--- config.mk ---
export PLATFORM = ihp-sg13g2
export DESIGN_NAME = mtl_avalon_cmd_master_flat
export DESIGN_NICKNAME = d
export VERILOG_FILES = /design/src/rtl/mtl_avalon_cmd_master_if.sv /design/src/rtl/mtl_avalon_cmd_master.sv /design/src/flat_wrapper.sv
export SDC_FILE = /design/constraint.sdc
export NUM_CORES = 1
export LEC_CHECK = 0
export BUFFER_PORTS_ARGS = -buffer_cell sg13g2_buf_4
export CAP_MARGIN = 20
export CORE_ASPECT_RATIO = 1.75
export CORE_UTILIZATION = 40
export DETAILED_ROUTE_END_ITERATION = 8
export PLACE_DENSITY = 0.61
export REMOVE_ABC_BUFFERS = 1
export SYNTH_ARGS = -nofsm -noshare
export SYNTH_HDL_FRONTEND = slang
export SYNTH_SLANG_ARGS = --single-unit
--- constraint.sdc ---
create_clock -name iCLK -period 1.3 [get_ports iCLK]
set_clock_uncertainty 0.15 [all_clocks]
set_input_delay 0.195 -clock iCLK [delete_from_list [all_inputs] [get_ports iCLK]]
set_output_delay 0.195 -clock iCLK [all_outputs]
set_load 0.05 [all_outputs]
--- src/rtl/mtl_avalon_cmd_master_if.sv ---
// Command stream, response pulse and Avalon-MM initiator signals of the MTL command master.
// The master modport is the initiator's view; slave is the view of whatever sits around it.
interface mtl_avalon_cmd_master_if #(
  parameter int ADDR_W = 8,
  parameter int DATA_W = 32
);
  logic              iCMD_valid;
  logic              oCMD_ready;
  logic              iCMD_write;
  logic [ADDR_W-1:0] iCMD_address;
  logic [DATA_W-1:0] iCMD_wdata;

  logic              oRSP_valid;
  logic [DATA_W-1:0] oRSP_rdata;
  logic              oRSP_timeout;
  logic              oBusy;

  logic [ADDR_W-1:0] oAvalon_address;
  logic              oAvalon_read;
  logic              oAvalon_write;
  logic [DATA_W-1:0] oAvalon_writedata;
  logic              iAvalon_waitrequest;
  logic [DATA_W-1:0] iAvalon_readdata;

  modport master (
    input  iCMD_valid, iCMD_write, iCMD_address, iCMD_wdata,
    input  iAvalon_waitrequest, iAvalon_readdata,
    output oCMD_ready, oRSP_valid, oRSP_rdata, oRSP_timeout, oBusy,
    output oAvalon_address, oAvalon_read, oAvalon_write, oAvalon_writedata
  );

  modport slave (
    output iCMD_valid, iCMD_write, iCMD_address, iCMD_wdata,
    output iAvalon_waitrequest, iAvalon_readdata,
    input  oCMD_ready, oRSP_valid, oRSP_rdata, oRSP_timeout, oBusy,
    input  oAvalon_address, oAvalon_read, oAvalon_write, oAvalon_writedata
  );
endinterface

--- src/rtl/mtl_avalon_cmd_master.sv ---
// Avalon-MM initiator for the MTL register slave: buffers valid/ready commands in a FIFO and
// issues them one at a time, honouring waitrequest, fixed read latency and a stall timeout.
module mtl_avalon_cmd_master #(
  parameter int ADDR_W       = 8,
  parameter int DATA_W       = 32,
  parameter int READ_LATENCY = 1,
  parameter int FIFO_DEPTH   = 4,
  parameter int TIMEOUT      = 255
) (
  input  logic                    iCLK,
  input  logic                    iRST_n,
  mtl_avalon_cmd_master_if.master bus
);

  localparam int PTR_W  = (FIFO_DEPTH > 1) ? $clog2(FIFO_DEPTH) : 1;
  localparam int CNT_W  = $clog2(FIFO_DEPTH + 1);
  localparam int WAIT_W = $clog2(TIMEOUT + 1);
  localparam int LAT_W  = $clog2(READ_LATENCY + 1);

  typedef enum logic [1:0] {
    S_IDLE,
    S_ISSUE,
    S_RDWAIT,
    S_RESP
  } state_t;

  logic              r_fifoWrite [FIFO_DEPTH];
  logic [ADDR_W-1:0] r_fifoAddr  [FIFO_DEPTH];
  logic [DATA_W-1:0] r_fifoData  [FIFO_DEPTH];
  logic [PTR_W-1:0]  r_wrPtr;
  logic [PTR_W-1:0]  r_rdPtr;
  logic [CNT_W-1:0]  r_count;
  logic              r_cmdReady;

  state_t            r_state;
  logic              r_isWrite;
  logic              r_avRead;
  logic              r_avWrite;
  logic [ADDR_W-1:0] r_avAddr;
  logic [DATA_W-1:0] r_avWdata;
  logic [WAIT_W-1:0] r_waitCnt;
  logic [LAT_W-1:0]  r_latCnt;
  logic              r_rspValid;
  logic              r_rspTimeout;
  logic [DATA_W-1:0] r_rspRdata;

  logic              w_push;
  logic              w_pop;
  logic [CNT_W-1:0]  w_countNext;
  logic              w_headWrite;
  logic [ADDR_W-1:0] w_headAddr;
  logic [DATA_W-1:0] w_headData;

  // Ready comes from a register so there is no combinational path from iCMD_valid.
  assign w_push      = bus.iCMD_valid & r_cmdReady;
  assign w_pop       = (r_state == S_IDLE) && (r_count != '0);
  assign w_headWrite = r_fifoWrite[r_rdPtr];
  assign w_headAddr  = r_fifoAddr[r_rdPtr];
  assign w_headData  = r_fifoData[r_rdPtr];

  always_comb begin
    w_countNext = r_count;
    if (w_push && !w_pop) begin
      w_countNext = r_count + CNT_W'(1);
    end else if (!w_push && w_pop) begin
      w_countNext = r_count - CNT_W'(1);
    end
  end

  always_ff @(posedge iCLK) begin
    if (w_push) begin
      r_fifoWrite[r_wrPtr] <= bus.iCMD_write;
      r_fifoAddr[r_wrPtr]  <= bus.iCMD_address;
      r_fifoData[r_wrPtr]  <= bus.iCMD_wdata;
    end
  end

  always_ff @(posedge iCLK or negedge iRST_n) begin
    if (!iRST_n) begin
      r_wrPtr    <= '0;
      r_rdPtr    <= '0;
      r_count    <= '0;
      r_cmdReady <= 1'b0;
    end else begin
      if (w_push) begin
        r_wrPtr <= r_wrPtr + PTR_W'(1);
      end
      if (w_pop) begin
        r_rdPtr <= r_rdPtr + PTR_W'(1);
      end
      r_count    <= w_countNext;
      r_cmdReady <= (w_countNext != CNT_W'(FIFO_DEPTH));
    end
  end

  // Bus strobes and response fields are registered straight out of the state machine.
  always_ff @(posedge iCLK or negedge iRST_n) begin
    if (!iRST_n) begin
      r_state      <= S_IDLE;
      r_isWrite    <= 1'b0;
      r_avRead     <= 1'b0;
      r_avWrite    <= 1'b0;
      r_avAddr     <= '0;
      r_avWdata    <= '0;
      r_waitCnt    <= '0;
      r_latCnt     <= '0;
      r_rspValid   <= 1'b0;
      r_rspTimeout <= 1'b0;
      r_rspRdata   <= '0;
    end else begin
      r_rspValid   <= 1'b0;
      r_rspTimeout <= 1'b0;
      case (r_state)
        S_IDLE: begin
          if (w_pop) begin
            r_isWrite <= w_headWrite;
            r_avRead  <= ~w_headWrite;
            r_avWrite <= w_headWrite;
            r_avAddr  <= w_headAddr;
            r_avWdata <= w_headWrite ? w_headData : '0;
            r_waitCnt <= '0;
            r_state   <= S_ISSUE;
          end
        end
        S_ISSUE: begin
          if (!bus.iAvalon_waitrequest) begin
            r_avRead  <= 1'b0;
            r_avWrite <= 1'b0;
            r_avAddr  <= '0;
            r_avWdata <= '0;
            r_waitCnt <= '0;
            if (r_isWrite) begin
              r_state <= S_IDLE;
            end else begin
              r_latCnt <= LAT_W'(1);
              r_state  <= S_RDWAIT;
            end
          end else if (r_waitCnt == WAIT_W'(TIMEOUT - 1)) begin
            // This edge is the TIMEOUT-th one seen with waitrequest high.
            r_avRead     <= 1'b0;
            r_avWrite    <= 1'b0;
            r_avAddr     <= '0;
            r_avWdata    <= '0;
            r_waitCnt    <= '0;
            r_rspValid   <= 1'b1;
            r_rspTimeout <= 1'b1;
            r_rspRdata   <= '0;
            r_state      <= S_RESP;
          end else begin
            r_waitCnt <= r_waitCnt + WAIT_W'(1);
          end
        end
        S_RDWAIT: begin
          if (r_latCnt == LAT_W'(READ_LATENCY)) begin
            r_rspValid <= 1'b1;
            r_rspRdata <= bus.iAvalon_readdata;
            r_state    <= S_RESP;
          end else begin
            r_latCnt <= r_latCnt + LAT_W'(1);
          end
        end
        S_RESP: begin
          r_state <= S_IDLE;
        end
        default: begin
          r_state <= S_IDLE;
        end
      endcase
    end
  end

  assign bus.oCMD_ready        = r_cmdReady;
  assign bus.oRSP_valid        = r_rspValid;
  assign bus.oRSP_rdata        = r_rspRdata;
  assign bus.oRSP_timeout      = r_rspTimeout;
  assign bus.oBusy             = (r_count != '0) || (r_state != S_IDLE);
  assign bus.oAvalon_address   = r_avAddr;
  assign bus.oAvalon_read      = r_avRead;
  assign bus.oAvalon_write     = r_avWrite;
  assign bus.oAvalon_writedata = r_avWdata;

endmodule

--- src/flat_wrapper.sv ---
// flat-port wrapper written by rule: the top's interface ports become plain ports
module mtl_avalon_cmd_master_flat 
#(
  parameter int ADDR_W       = 8,
  parameter int DATA_W       = 32,
  parameter int READ_LATENCY = 1,
  parameter int FIFO_DEPTH   = 4,
  parameter int TIMEOUT      = 255
)
  (iCLK, iRST_n, bus_iCMD_valid, bus_iCMD_write, bus_iCMD_address, bus_iCMD_wdata, bus_iAvalon_waitrequest, bus_iAvalon_readdata, bus_oCMD_ready, bus_oRSP_valid, bus_oRSP_rdata, bus_oRSP_timeout, bus_oBusy, bus_oAvalon_address, bus_oAvalon_read, bus_oAvalon_write, bus_oAvalon_writedata);
  mtl_avalon_cmd_master_if #(.ADDR_W(ADDR_W), .DATA_W(DATA_W)) bus_i ();
  input  logic iCLK;
  input  logic iRST_n;
  input wire logic [$bits(bus_i.iCMD_valid)-1:0] bus_iCMD_valid;
  input wire logic [$bits(bus_i.iCMD_write)-1:0] bus_iCMD_write;
  input wire logic [$bits(bus_i.iCMD_address)-1:0] bus_iCMD_address;
  input wire logic [$bits(bus_i.iCMD_wdata)-1:0] bus_iCMD_wdata;
  input wire logic [$bits(bus_i.iAvalon_waitrequest)-1:0] bus_iAvalon_waitrequest;
  input wire logic [$bits(bus_i.iAvalon_readdata)-1:0] bus_iAvalon_readdata;
  output wire logic [$bits(bus_i.oCMD_ready)-1:0] bus_oCMD_ready;
  output wire logic [$bits(bus_i.oRSP_valid)-1:0] bus_oRSP_valid;
  output wire logic [$bits(bus_i.oRSP_rdata)-1:0] bus_oRSP_rdata;
  output wire logic [$bits(bus_i.oRSP_timeout)-1:0] bus_oRSP_timeout;
  output wire logic [$bits(bus_i.oBusy)-1:0] bus_oBusy;
  output wire logic [$bits(bus_i.oAvalon_address)-1:0] bus_oAvalon_address;
  output wire logic [$bits(bus_i.oAvalon_read)-1:0] bus_oAvalon_read;
  output wire logic [$bits(bus_i.oAvalon_write)-1:0] bus_oAvalon_write;
  output wire logic [$bits(bus_i.oAvalon_writedata)-1:0] bus_oAvalon_writedata;
  assign bus_i.iCMD_valid = bus_iCMD_valid;
  assign bus_i.iCMD_write = bus_iCMD_write;
  assign bus_i.iCMD_address = bus_iCMD_address;
  assign bus_i.iCMD_wdata = bus_iCMD_wdata;
  assign bus_i.iAvalon_waitrequest = bus_iAvalon_waitrequest;
  assign bus_i.iAvalon_readdata = bus_iAvalon_readdata;
  assign bus_oCMD_ready = bus_i.oCMD_ready;
  assign bus_oRSP_valid = bus_i.oRSP_valid;
  assign bus_oRSP_rdata = bus_i.oRSP_rdata;
  assign bus_oRSP_timeout = bus_i.oRSP_timeout;
  assign bus_oBusy = bus_i.oBusy;
  assign bus_oAvalon_address = bus_i.oAvalon_address;
  assign bus_oAvalon_read = bus_i.oAvalon_read;
  assign bus_oAvalon_write = bus_i.oAvalon_write;
  assign bus_oAvalon_writedata = bus_i.oAvalon_writedata;
  mtl_avalon_cmd_master #(.ADDR_W(ADDR_W), .DATA_W(DATA_W), .READ_LATENCY(READ_LATENCY), .FIFO_DEPTH(FIFO_DEPTH), .TIMEOUT(TIMEOUT)) u_core (.iCLK(iCLK), .iRST_n(iRST_n), .bus(bus_i));
endmodule
# ---- After elaboration in Yosys (flattened, before gate mapping)
# Memories as Yosys holds them, arrays and structs flattened.
# Cells that the tools add are included.
dict set report op_classes {
  n_eq_ne 12
  n_addsub 6
  reduce_logical 17
  n_mux 41
  n_bitwise 2
}
# op n
set ops {}
lappend ops {{32-bit 2-to-1 mux} 6}
lappend ops {{32-bit case mux with 2 select lines} 2}
lappend ops {{8-bit 2-to-1 mux} 6}
lappend ops {{8-bit case mux with 2 select lines} 2}
lappend ops {{1-bit 2-to-1 mux} 13}
lappend ops {{2-bit 2-to-1 mux} 5}
lappend ops {{3-bit AND reduction} 3}
lappend ops {{8-bit by 1-bit adder with 8-bit output, second input constant} 1}
lappend ops {{8-bit equality test, second input constant} 1}
lappend ops {{1-bit case mux with 2 select lines} 4}
lappend ops {{2-bit case mux with 4 select lines} 1}
lappend ops {{3-bit 2-to-1 mux} 2}
lappend ops {{2-bit by 1-bit != test with 1-bit output, second input constant} 3}
lappend ops {{2-bit != test, second input constant} 3}
lappend ops {{2-bit nonzero test} 3}
lappend ops {{2-bit by 1-bit adder with 2-bit output, second input constant} 2}
lappend ops {{2-bit equality test, second input constant} 2}
lappend ops {{2-bit AND reduction} 2}
lappend ops {{4-bit AND reduction} 1}
lappend ops {{3-bit by 1-bit adder with 3-bit output, second input constant} 1}
lappend ops {{1-bit logical AND} 3}
lappend ops {{3-bit by 2-bit != test with 1-bit output, second input constant} 1}
lappend ops {{3-bit != test, second input constant} 1}
lappend ops {{3-bit nonzero test} 1}
lappend ops {{other kinds (8)} 9}
dict set report totals {
  in_bits 77
  n_memories 3
  wordCells 96
  ff_bits 96
  mem_bits_rw 164
  output_inout_bits 78
}
# name depth width rd rd_ports_with_merged_regs write_ports line
set mem_list {}
lappend mem_list {u_core.r_fifoData 4 32 1 0 1 mtl_avalon_cmd_master.sv:29} ;# logic [DATA_W-1:0] r_fifoData [FIFO_DEPTH];
lappend mem_list {u_core.r_fifoAddr 4 8 1 0 1 mtl_avalon_cmd_master.sv:28} ;# logic [ADDR_W-1:0] r_fifoAddr [FIFO_DEPTH];
lappend mem_list {u_core.r_fifoWrite 4 1 1 0 1 mtl_avalon_cmd_master.sv:27} ;# logic r_fifoWrite [FIFO_DEPTH];

# ---- Longest topological paths before layout
# Gate-level depths: netlist of run 1.
dict set report logic_depth {
  word_depth 6
  mapped_depth 7
}

# ---- Least setup slack after synthesis of run 1
# No wires, ideal clock.
dict set report synth_timing {
  path_type {register to register}
  startpoint {reg u_core.r_cmdReady (netlist: u_core.bus.oCMD_ready)}
  endpoint {mem u_core.r_fifoAddr[1][0]}
  path_buffers 3
  period_less_slack_ns 1.390
  arrival_ns 1.119
  setup_slack_ns -0.090
  t_required_ns 1.028
  stages_incl_launch_ff 8
  setup_time_ns 0.122
  cell_sequence {dfrbpq_1 -> and2_1 -> buf_2 -> nand2_1 -> nor2_1 -> buf_1 -> buf_2 -> mux2_1}
}
dict set report synth_via {
  elab_chain_len 3
}
# item line
set synth_rtl {}
lappend synth_rtl {{from (decl)} mtl_avalon_cmd_master.sv:33} ;# logic r_cmdReady;
lappend synth_rtl {{from (signal assigned)} mtl_avalon_cmd_master.sv:92} ;# r_cmdReady <= (w_countNext != CNT_W'(FIFO_DEPTH));
lappend synth_rtl {{1-bit AND} mtl_avalon_cmd_master.sv:55} ;# assign w_push = bus.iCMD_valid & r_cmdReady;
lappend synth_rtl {{1-bit 2-to-1 mux} mtl_avalon_cmd_master.sv:71} ;# if (w_push) begin
lappend synth_rtl {{1-bit 2-to-1 mux (implied by the code)} mtl_avalon_cmd_master.sv:73} ;# r_fifoAddr[r_wrPtr] <= bus.iCMD_address;
lappend synth_rtl {{to (decl)} mtl_avalon_cmd_master.sv:28}
# No other way between the ends.

# ---- Final worst setup path of run 1
dict set report layout_timing {
  startpoint {reg u_core.r_waitCnt[6]}
  endpoint {reg u_core.r_avWdata[8] (netlist: u_core.bus.oAvalon_writedata[8])}
}
dict set report layout_via {
  elab_chain_len 3
}
# item line
set layout_rtl {}
lappend layout_rtl {{from (decl)} mtl_avalon_cmd_master.sv:41} ;# logic [WAIT_W-1:0] r_waitCnt;
lappend layout_rtl {{from (signal assigned)} mtl_avalon_cmd_master.sv:150} ;# r_waitCnt <= r_waitCnt + WAIT_W'(1);
lappend layout_rtl {{8-bit equality test} mtl_avalon_cmd_master.sv:138} ;# end else if (r_waitCnt == WAIT_W'(TIMEOUT - 1)) begin
lappend layout_rtl {{3-bit by 2-bit != test with 1-bit output (no source line)} --}
lappend layout_rtl {{3-bit AND reduction (no source line)} --}
lappend layout_rtl {{to (signal assigned)} mtl_avalon_cmd_master.sv:120} ;# r_avWdata <= w_headWrite ? w_headData : '0;
lappend layout_rtl {{to (decl)} mtl_avalon_cmd_master.sv:40} ;# logic [DATA_W-1:0] r_avWdata;
# No other way between the ends.
# A chain may end at the register's enable or synchronous reset.

==> results.toml, run 1 <==
[outcome]
status = "finished, violations left"
violations = "setup timing"

[final_layout]
syn_to_final_growth_pct = 36.3
insertedDiodeCount = 0
regArea_um2 = 12700
nNetsFinal = 1366
multi_input_area_um2 = 7020
stdcell_area_um2 = 28100
fillCellCount = 2590
drive_above_1_share = 0.216

[sta]
maxSlewHeadroom = 0.878
max_freq_mhz = 750
hold_viol = 0
setup_violations = 27
layout_min_cycle_time_ns = 1.33
worst_slew_pin_slew_ns = 0.306
fin_crit_sh = 1.03
slew_viol_final = 0
layout_setup_ws_ns = -0.0337
drv_fanout = 0
rsz0062_at_grt = "yes"

[cts]
numCtsBuffers = 42
cts.path.max_buffers = 3
cts.clk_slew.worst_paths_ns = 0.02
root_buffer = "buf_16"
cts.sink_count = 260
cts.htree.levels = 3
clk_latency_ns = 0.26
cts_tree = "done"

[critical_path]
worstSetupEndpointType = "register"
crit_required_ns = 1.29
startpoint_type = "register"
cp.arrival_ns = 1.32
critical_path_class = "register to register"
cp_max_fo = 8

[place]
port_buffers = 154
routabilityCongestion = 0.479
dp_slack_ns = -0.0366
postPlaceCellArea_um2 = 24900
dp_hpwl_um = 28200

[power]
power.switching_mw = 8.45
total_power_mw = 36.0
internal_power_mw = 27.5
p_leak_nw = 1700
vdd_drop_max_mv = 12.8
combPwrFrac = 0.301
swShare = 0.235
pwr-share-clk = 0.222
p_per_area_nw_per_um2 = 1280
pwr-share-seq = 0.476

[logic_synthesis]
ys_ff_latch = 260
yosysTopAreaCell = "dfrbpq_1"
synth-compound-area-share = 0.0250
synth_comb_area_leader = "multiplexers"
ys.flop_type = "dfrbpq_1"
synth_most_common_cell = "dfrbpq_1"
synth_area_leaders = "dfrbpq_1, mux2_1, mux4_1"
synth-simple-area-share = 0.0567
synth.distinct_cells = 33
synthMuxAreaShare = 0.248
postSynthCellCount = 808
synthXorXnorAreaFrac = 0.00914
ys_seq_area_frac = 0.617
synth_top_area_share = 0.617
yosys_warnings = 1
yosys-top-cells-count = "dfrbpq_1, mux2_1, inv_1"
netlist_area_um2 = 20600
avgSynthCellArea_um2 = 25.5

[detailed_routing]
via_count = 7060
dr_wl_metal3_um = 16100
highest_layer = "Metal4"
ant_nets = 0
viasPerCell = 5.45
routedWlPerCell_um = 28.8
route.metal4.wl_um = 483
wl_um = 37300
drcViolationCount = 0
wl_metal2_um = 20800
drt_iter0_drc = 289
first_pass_iters = 4

[floorplan]
num_rows = 79
tap_cells = 0
die_x_um = 207
fp.coreArea_um2 = 51200
fp.dieH_um = 336
die_area_um2 = 69400
start_util = 0.403
ios = 155

[worst_hold_path]
hp-class = "input pin to register"

[global_route]
track_usage = 0.0721
grt_max_degree = 9
gr-total-overflow = 0
grt_pass1_wl_um = 57300
antenna_found_initial = 0
grt_pass1_vias = 7926

[job]
maxCapViolCount = 0
## registers in the layout, indices dropped and copies added, names as in the netlist
name and flops:
u_core.bus.oCMD_ready 1, u_core.r_latCnt 1, u_core.bus.oRSP_valid 1, u_core.bus.oAvalon_address 8, u_core.r_waitCnt 8, u_core.r_rdPtr 2
u_core.bus.oAvalon_read 1, u_core.bus.oRSP_timeout 1, u_core.r_fifoAddr 32, u_core.bus.oAvalon_write 1, u_core.r_count 3, u_core.r_wrPtr 2
u_core.r_fifoData 128, u_core.r_isWrite 1, u_core.r_state 2, u_core.bus.oRSP_rdata 32, u_core.r_fifoWrite 4, u_core.bus.oAvalon_writedata 32
## cell usage in the layout (no fill, tap or decap), drive strengths merged
cell type,n
a21o,1
a21oi,4
a221oi,1
a22oi,1
and2,37
and3,2
buf,332
dfrbpq,260
dlygate4sd3,47
inv,52
mux2,196
mux4,41
nand2,50
nand2b,3
nand3,2
nand3b,2
nand4,4
nor2,15
nor2b,3
nor3,6
nor4,6
o21ai,48
or2,3
or3,1
or4,1
tiehi,164
xnor2,11
xor2,2
## cells by family (layout without fill, tap and decap cells)
kind of cell	after synthesis	in the layout
flops	260	260
compound gates	55	55
simple gates	135	135
buf+inv	107	431
xor+xnor	13	13
mux	237	237
other cells	1	164
## critical path, stage by stage (launching register included)
cell and delay, ns:
dfrbpq_1 0.18, nand4_1 0.16, buf_1 0.11, or4_1 0.20
a21oi_2 0.11, buf_4 0.15, buf_8 0.09, o21ai_1 0.06
## area by class of cell
cell class | count | share of cell area
clock inverters | 1 | 0.000387
inverters | 51 | 0.00987
repair buffers | 330 | 0.166
flip-flops and latches | 260 | 0.453
clock buffers | 49 | 0.0790
tie cells | 164 | 0.0423
multi-input cells | 440 | 0.250
## layer usage
layer   GRT usage  vias to the layer above
Metal2      0.186                     3128
Metal3      0.109                       53
Metal1          -                     3879
Metal5          0                        -
Metal4   0.000188                        0
## worst paths after layout
check	start	end	slack [ns]	cells after the start
hold reg to reg	u_core.bus.oAvalon_writedata[6]	u_core.bus.oAvalon_writedata[6]	0.15	2
max in group asynchronous	iRST_n	u_core.bus.oAvalon_writedata[15]	0.54	3
min in group asynchronous	iRST_n	u_core.r_waitCnt[0]	0.08	2
setup reg to reg	u_core.r_waitCnt[6]	u_core.bus.oAvalon_writedata[8]	-0.03	7
hold / removal	bus_iAvalon_readdata[16]	u_core.bus.oRSP_rdata[16]	0.04	3
setup / recovery	u_core.r_waitCnt[6]	u_core.bus.oAvalon_writedata[8]	-0.03	7
## through the flow
stage	util	setup TNS, ns	std cells	hold slack, ns
4_1_cts	0.547	-1.32	1291	0.00169
2_1_floorplan	-	-336.76	915	0.128
3_5_place_dp	0.488	-0.835	1194	0.141
5_1_grt	0.550	-7.38	1295	0.000315
6_report	0.550	-0.422	1295	0.0423
3_3_place_gp	0.488	-0.124	1194	0.139
## power by group through the flow
stage          registers (mW)  logic (mW)  clock network [mW]
2_1_floorplan            18.3        6.12                   0
3_3_place_gp             17.2        10.5                   0
6_report                 17.1        10.8                7.99
5_1_grt                  17.4        11.6                8.40
3_5_place_dp             17.2        10.6                   0
4_1_cts                  17.2        10.8                8.12
## what timing repair did
action	4_1_cts	5_1_grt
setup buffers	2	2
gates cloned	0	0
hold endpoints to repair	169	2
endpoints found under the setup margin	67	121
resized for setup	6	11
hold buffers	45	2
pin swaps	1	1
Power figures use the tool's default switching activity.
==> inputs of run 2 (changes only) <==
- BUFFER_PORTS_ARGS: -buffer_cell sg13g2_buf_4 -> -buffer_cell sg13g2_buf_2
- HOLD_SLACK_MARGIN: unset -> 0.1
- SETUP_SLACK_MARGIN: unset -> 0.02
==> results.toml, run 2 (synthesized netlist as in run 1, its figures left out) <==
[final_layout]
top_register = "u_core.r_fifoData"
fillCellCount = 2606
final_cell_mix = "dfrbpq_1, mux2_1, buf_2, tiehi, dlygate4sd3_1"
syn_to_final_growth_pct = 36.1
final_common_cell = "dfrbpq_1"
drive_above_1_share = 0.227
multi_input_area_um2 = 7040
nNetsFinal = 1399
insertedDiodeCount = 0
regArea_um2 = 12700
largest_reg_flops = 128

[outcome]
violations = "setup timing"
status = "finished, violations left"

[critical_path]
rr_startpoint = "u_core.r_waitCnt[6]"
crit_required_ns = 1.29
cp.arrival_ns = 1.29
cp_max_fo = 8
crit_start = "u_core.r_waitCnt[6]"
reg2reg_slack_ns = -0.002
slowest_stage = "dfrbpq_2"
worstSetupEndpointType = "register"
slowest_delay_ns = 0.19
critical_path_class = "register to register"
rr_worst_depth = 7
crit_chain = "nand4_1 > buf_2 > nor4_2 > a22oi_1 > buf_8 > buf_16 > mux2_1"
r2r_end = "u_core.bus.oRSP_rdata[4]"
critPathCapture = "u_core.bus.oRSP_rdata[4]"
startpoint_type = "register"

[global_route]
track_usage = 0.0724
grt_pass1_vias = 8019
antenna_found_initial = 0
grt_max_degree = 9
grt_pass1_wl_um = 57400
gr-total-overflow = 0

[sta]
slew_viol_final = 0
worst_hold_slack_ns = 0.143
worst_slew_pin_slew_ns = 0.257
drv_fanout = 0
rsz0062_at_grt = "yes"
layout_setup_ws_ns = -0.00205
maxSlewHeadroom = 0.898
layout_min_cycle_time_ns = 1.30
hold_viol = 0
fin_crit_sh = 1.00
setup_violations = 1
max_freq_mhz = 768

[cts]
cts.htree.levels = 3
cts_tree = "done"
clk_latency_ns = 0.26
cts.path.max_buffers = 3
numCtsBuffers = 42
root_buffer = "buf_16"
cts.sink_count = 260
cts.clk_slew.worst_paths_ns = 0.02

[job]
maxCapViolCount = 0

[floorplan]
die_x_um = 207
num_rows = 79
fp.coreArea_um2 = 51200
fp.dieH_um = 336
tap_cells = 0
die_area_um2 = 69400
start_util = 0.403
ios = 155

[power]
p_leak_nw = 1690
total_power_mw = 36.0
vdd_drop_max_mv = 20.2
p_per_area_nw_per_um2 = 1280

[worst_hold_path]
hp-class = "register to register"

[detailed_routing]
drcViolationCount = 0
via_count = 7230
wl_um = 37900
first_pass_iters = 6
drt_iter0_drc = 231
ant_nets = 0
viasPerCell = 5.44
wl_metal2_um = 21400
route.metal4.wl_um = 177
dr_wl_metal3_um = 16200
routedWlPerCell_um = 28.5

[place]
port_buffers = 154
routabilityCongestion = 0.478
dp_hpwl_um = 28000
[run 2: cell types whose count changed in the layout (fill, tap and decap cells not counted), sizes merged]
cell / before / now
dlygate4sd3: 47 / 75
buf: 332 / 336
dlygate4sd2: 0 / 1
[run 2: how the worst min path moves through the flow]
stage	start	endpoint	slack (ns)	cells past startpoint
6_report	u_core.bus.oAvalon_address[7]	u_core.bus.oAvalon_address[7]	0.14	2
5_1_grt	u_core.bus.oAvalon_writedata[0]	u_core.bus.oAvalon_writedata[0]	0.16	2
4_1_cts	bus_iCMD_valid	u_core.r_wrPtr[0]	0.12	4
3_5_place_dp	u_core.bus.oAvalon_writedata[0]	u_core.bus.oAvalon_writedata[0]	0.14	2
3_3_place_gp	u_core.bus.oAvalon_writedata[2]	u_core.bus.oAvalon_writedata[2]	0.14	2
2_1_floorplan	u_core.r_isWrite	u_core.r_isWrite	0.13	2
[run 2: worst max-delay path: cells and delay by family (launching register included)]
family | cells | cell delay, ns
and+or+nand+nor | 2 | 0.25
buffers and inverters | 3 | 0.34
muxes | 1 | 0.13
DFF | 1 | 0.19
AOI/OAI and AO/OA | 1 | 0.12
[run 2: per-layer routing]
layer,track usage,share of wire
Metal5,0,0
Metal4,0,0.0047
Metal3,0.113,0.43
Metal2,0.183,0.57
[run 2: cell type report]
class | instances | share of cell area
Clock buffer | 49 | 0.0791
Timing Repair Buffer | 363 | 0.164
Sequential cell | 260 | 0.454
Multi-Input combinational cell | 440 | 0.251
Clock inverter | 1 | 0.000388
Inverter | 51 | 0.00988
Tie cell | 164 | 0.0424
[run 2: metrics by stage]
step	area [µm²]	std cells	setup WS [ns]	setup TNS, ns	utilization
CTS	27600	1313	0.0103	0	0.539
detailed placement	24100	1184	-0.0360	-0.214	0.470
floorplan	21200	915	-1.83	-336.76	-
global placement	24100	1184	-0.00247	-0.0129	0.470
finish	28100	1328	-0.00205	-0.00205	0.549
global route	28100	1328	-0.0482	-1.93	0.549
[run 2: timing repair]
action | in CTS | in global routing
hold buffers | 76 | 0
pin swaps | 2 | 6
hold endpoints to repair | 204 | 0
resized for setup | 8 | 37
setup buffers | 3 | 15
setup endpoints to repair | 56 | 154
[run 2: report_power, final]
group / total (mW) / switching (mW) / internal (mW)
clock: 7.98 / 2.49 / 5.48
sequential: 17.1 / 1.27 / 15.8
combinational: 10.9 / 4.70 / 6.21
==> inputs of run 3 (changes only) <==
- PLACE_DENSITY: 0.61 -> 0.58
- clock period: 1.3 -> 1.2 ns (I/O delays scaled with it)
==> results.toml, run 3 (synthesized netlist as in run 1, its figures left out) <==
[outcome]
status = "finished, violations left"
violations = "setup timing"

[floorplan]
fp.coreArea_um2 = 51200
die_x_um = 207
die_area_um2 = 69400
num_rows = 79
ios = 155
tap_cells = 0
start_util = 0.403
fp.dieH_um = 336

[place]
routabilityCongestion = 0.482
port_buffers = 154
place_inst = 1205
postPlaceCellArea_um2 = 24500
dp_hpwl_um = 28200
dp_slack_ns = -0.169

[power]
p_per_area_nw_per_um2 = 1380
vdd_drop_max_mv = 22.6
p_leak_nw = 1660
total_power_mw = 40.3

[cts]
clk_latency_ns = 0.26
root_buffer = "buf_16"
cts.htree.levels = 3
cts_tree = "done"
cts.clk_slew.worst_paths_ns = 0.03
cts.sink_count = 260
numCtsBuffers = 42
cts.path.max_buffers = 3

[sta]
layout_setup_ws_ns = -0.166
drv_fanout = 0
fin_setup_tns_ns = -11.22
layout_min_cycle_time_ns = 1.37
maxSlewHeadroom = 0.903
hold_viol = 0
worst_slew_pin_slew_ns = 0.243
max_freq_mhz = 732
worst_hold_slack_ns = 0.113
fin_crit_sh = 1.14
slew_viol_final = 0
setup_violations = 84
rsz0062_at_grt = "yes"

[critical_path]
cp_max_fo = 7
reg2reg_slack_ns = -0.17
cp.arrival_ns = 1.36
r2r_end = "u_core.bus.oRSP_rdata[19]"
rr_worst_depth = 7
critical_path_class = "register to register"
startpoint_type = "register"
crit_required_ns = 1.20
rr_startpoint = "u_core.r_waitCnt[3]"
worstSetupEndpointType = "register"

[detailed_routing]
wl_metal2_um = 21600
ant_nets = 0
drt_iter0_drc = 281
dr_wl_metal3_um = 16600
via_count = 7333
wl_um = 38300
first_pass_iters = 4
route.metal4.wl_um = 135
viasPerCell = 5.39
routedWlPerCell_um = 28.2
drcViolationCount = 0

[final_layout]
top_register = "u_core.r_fifoData"
syn_to_final_growth_pct = 41.3
fillCellCount = 2490
drive_above_1_share = 0.238
utilization = 0.570
final_cell_mix = "dfrbpq_1, mux2_1, buf_2, tiehi, buf_16"
fin_cells = 1360
final_common_cell = "dfrbpq_1"
stdcell_area_um2 = 29200
insertedDiodeCount = 0
nNetsFinal = 1431
largest_reg_flops = 128

[global_route]
grt_pass1_wl_um = 59300
antenna_found_initial = 0
track_usage = 0.0742
grt_max_degree = 9
gr-total-overflow = 0
grt_pass1_vias = 8316

[worst_hold_path]
hp-class = "input pin to asynchronous set/reset pin"

[job]
maxCapViolCount = 0
## run 3: cell count changes in the layout (fill, tap and decap cells not counted), moves of 6 or more
| cell | before | now |
|---|---|---|
| buf_4 | 11 | 5 |
| nor2_2 | 2 | 10 |
| buf_2 | 183 | 174 |
| buf_1 | 52 | 73 |
| buf_16 | 58 | 78 |
| nor2_1 | 13 | 5 |
| buf_8 | 32 | 40 |
## run 3: worst max-delay path: stages, from the launching register on
cell and delay (ns):
dfrbpq_1 0.18, nand4_1 0.17, buf_1 0.11, nor4_2 0.15, a22oi_1 0.12, buf_8 0.13, buf_8 0.09, mux2_1 0.13
## run 3: cell type report
class,count,area (µm²),share of cell area
Timing Repair Buffer,395,5650,0.194
Inverter,51,278,0.00952
Clock inverter,1,10.9,0.000373
Tie cell,164,1190,0.0408
Multi-Input combinational cell,440,7070,0.243
Clock buffer,49,2220,0.0762
Sequential cell,260,12700,0.437
## run 3: per-layer routing
layer | GRT usage | vias up | share of wire
Metal5 | 0 | - | 0
Metal2 | 0.188 | 3288 | 0.56
Metal1 | - | 4020 | -
Metal3 | 0.116 | 25 | 0.43
Metal4 | 0 | 0 | 0.0035
## run 3: worst max-delay path by stage
stage / cells past startpoint / to / start
3_3_place_gp: 7 / u_core.bus.oAvalon_writedata[8] / u_core.r_waitCnt[6]
6_report: 7 / u_core.bus.oRSP_rdata[19] / u_core.r_waitCnt[3]
4_1_cts: 7 / u_core.bus.oRSP_rdata[9] / u_core.r_waitCnt[3]
3_5_place_dp: 7 / u_core.bus.oAvalon_writedata[27] / u_core.r_waitCnt[6]
5_1_grt: 7 / u_core.bus.oRSP_rdata[13] / u_core.r_waitCnt[3]
2_1_floorplan: 3 / u_core.r_fifoAddr[0][0] / u_core.bus.oCMD_ready
## run 3: repair_timing
action | 4_1_cts | 5_1_grt
endpoints found under the hold margin | 201 | 0
hold buffers | 74 | 0
setup buffers | 9 | 22
setup endpoints to repair | 211 | 210
resized for setup | 30 | 61
pin swaps | 5 | 17
## run 3: report_power, final
group          switching, mW  total (mW)  internal, mW
Combinational           5.39        13.1          7.73
Sequential              1.31        18.5          17.2
Clock                   2.74        8.68          5.94
Total                   9.44        40.3          30.8
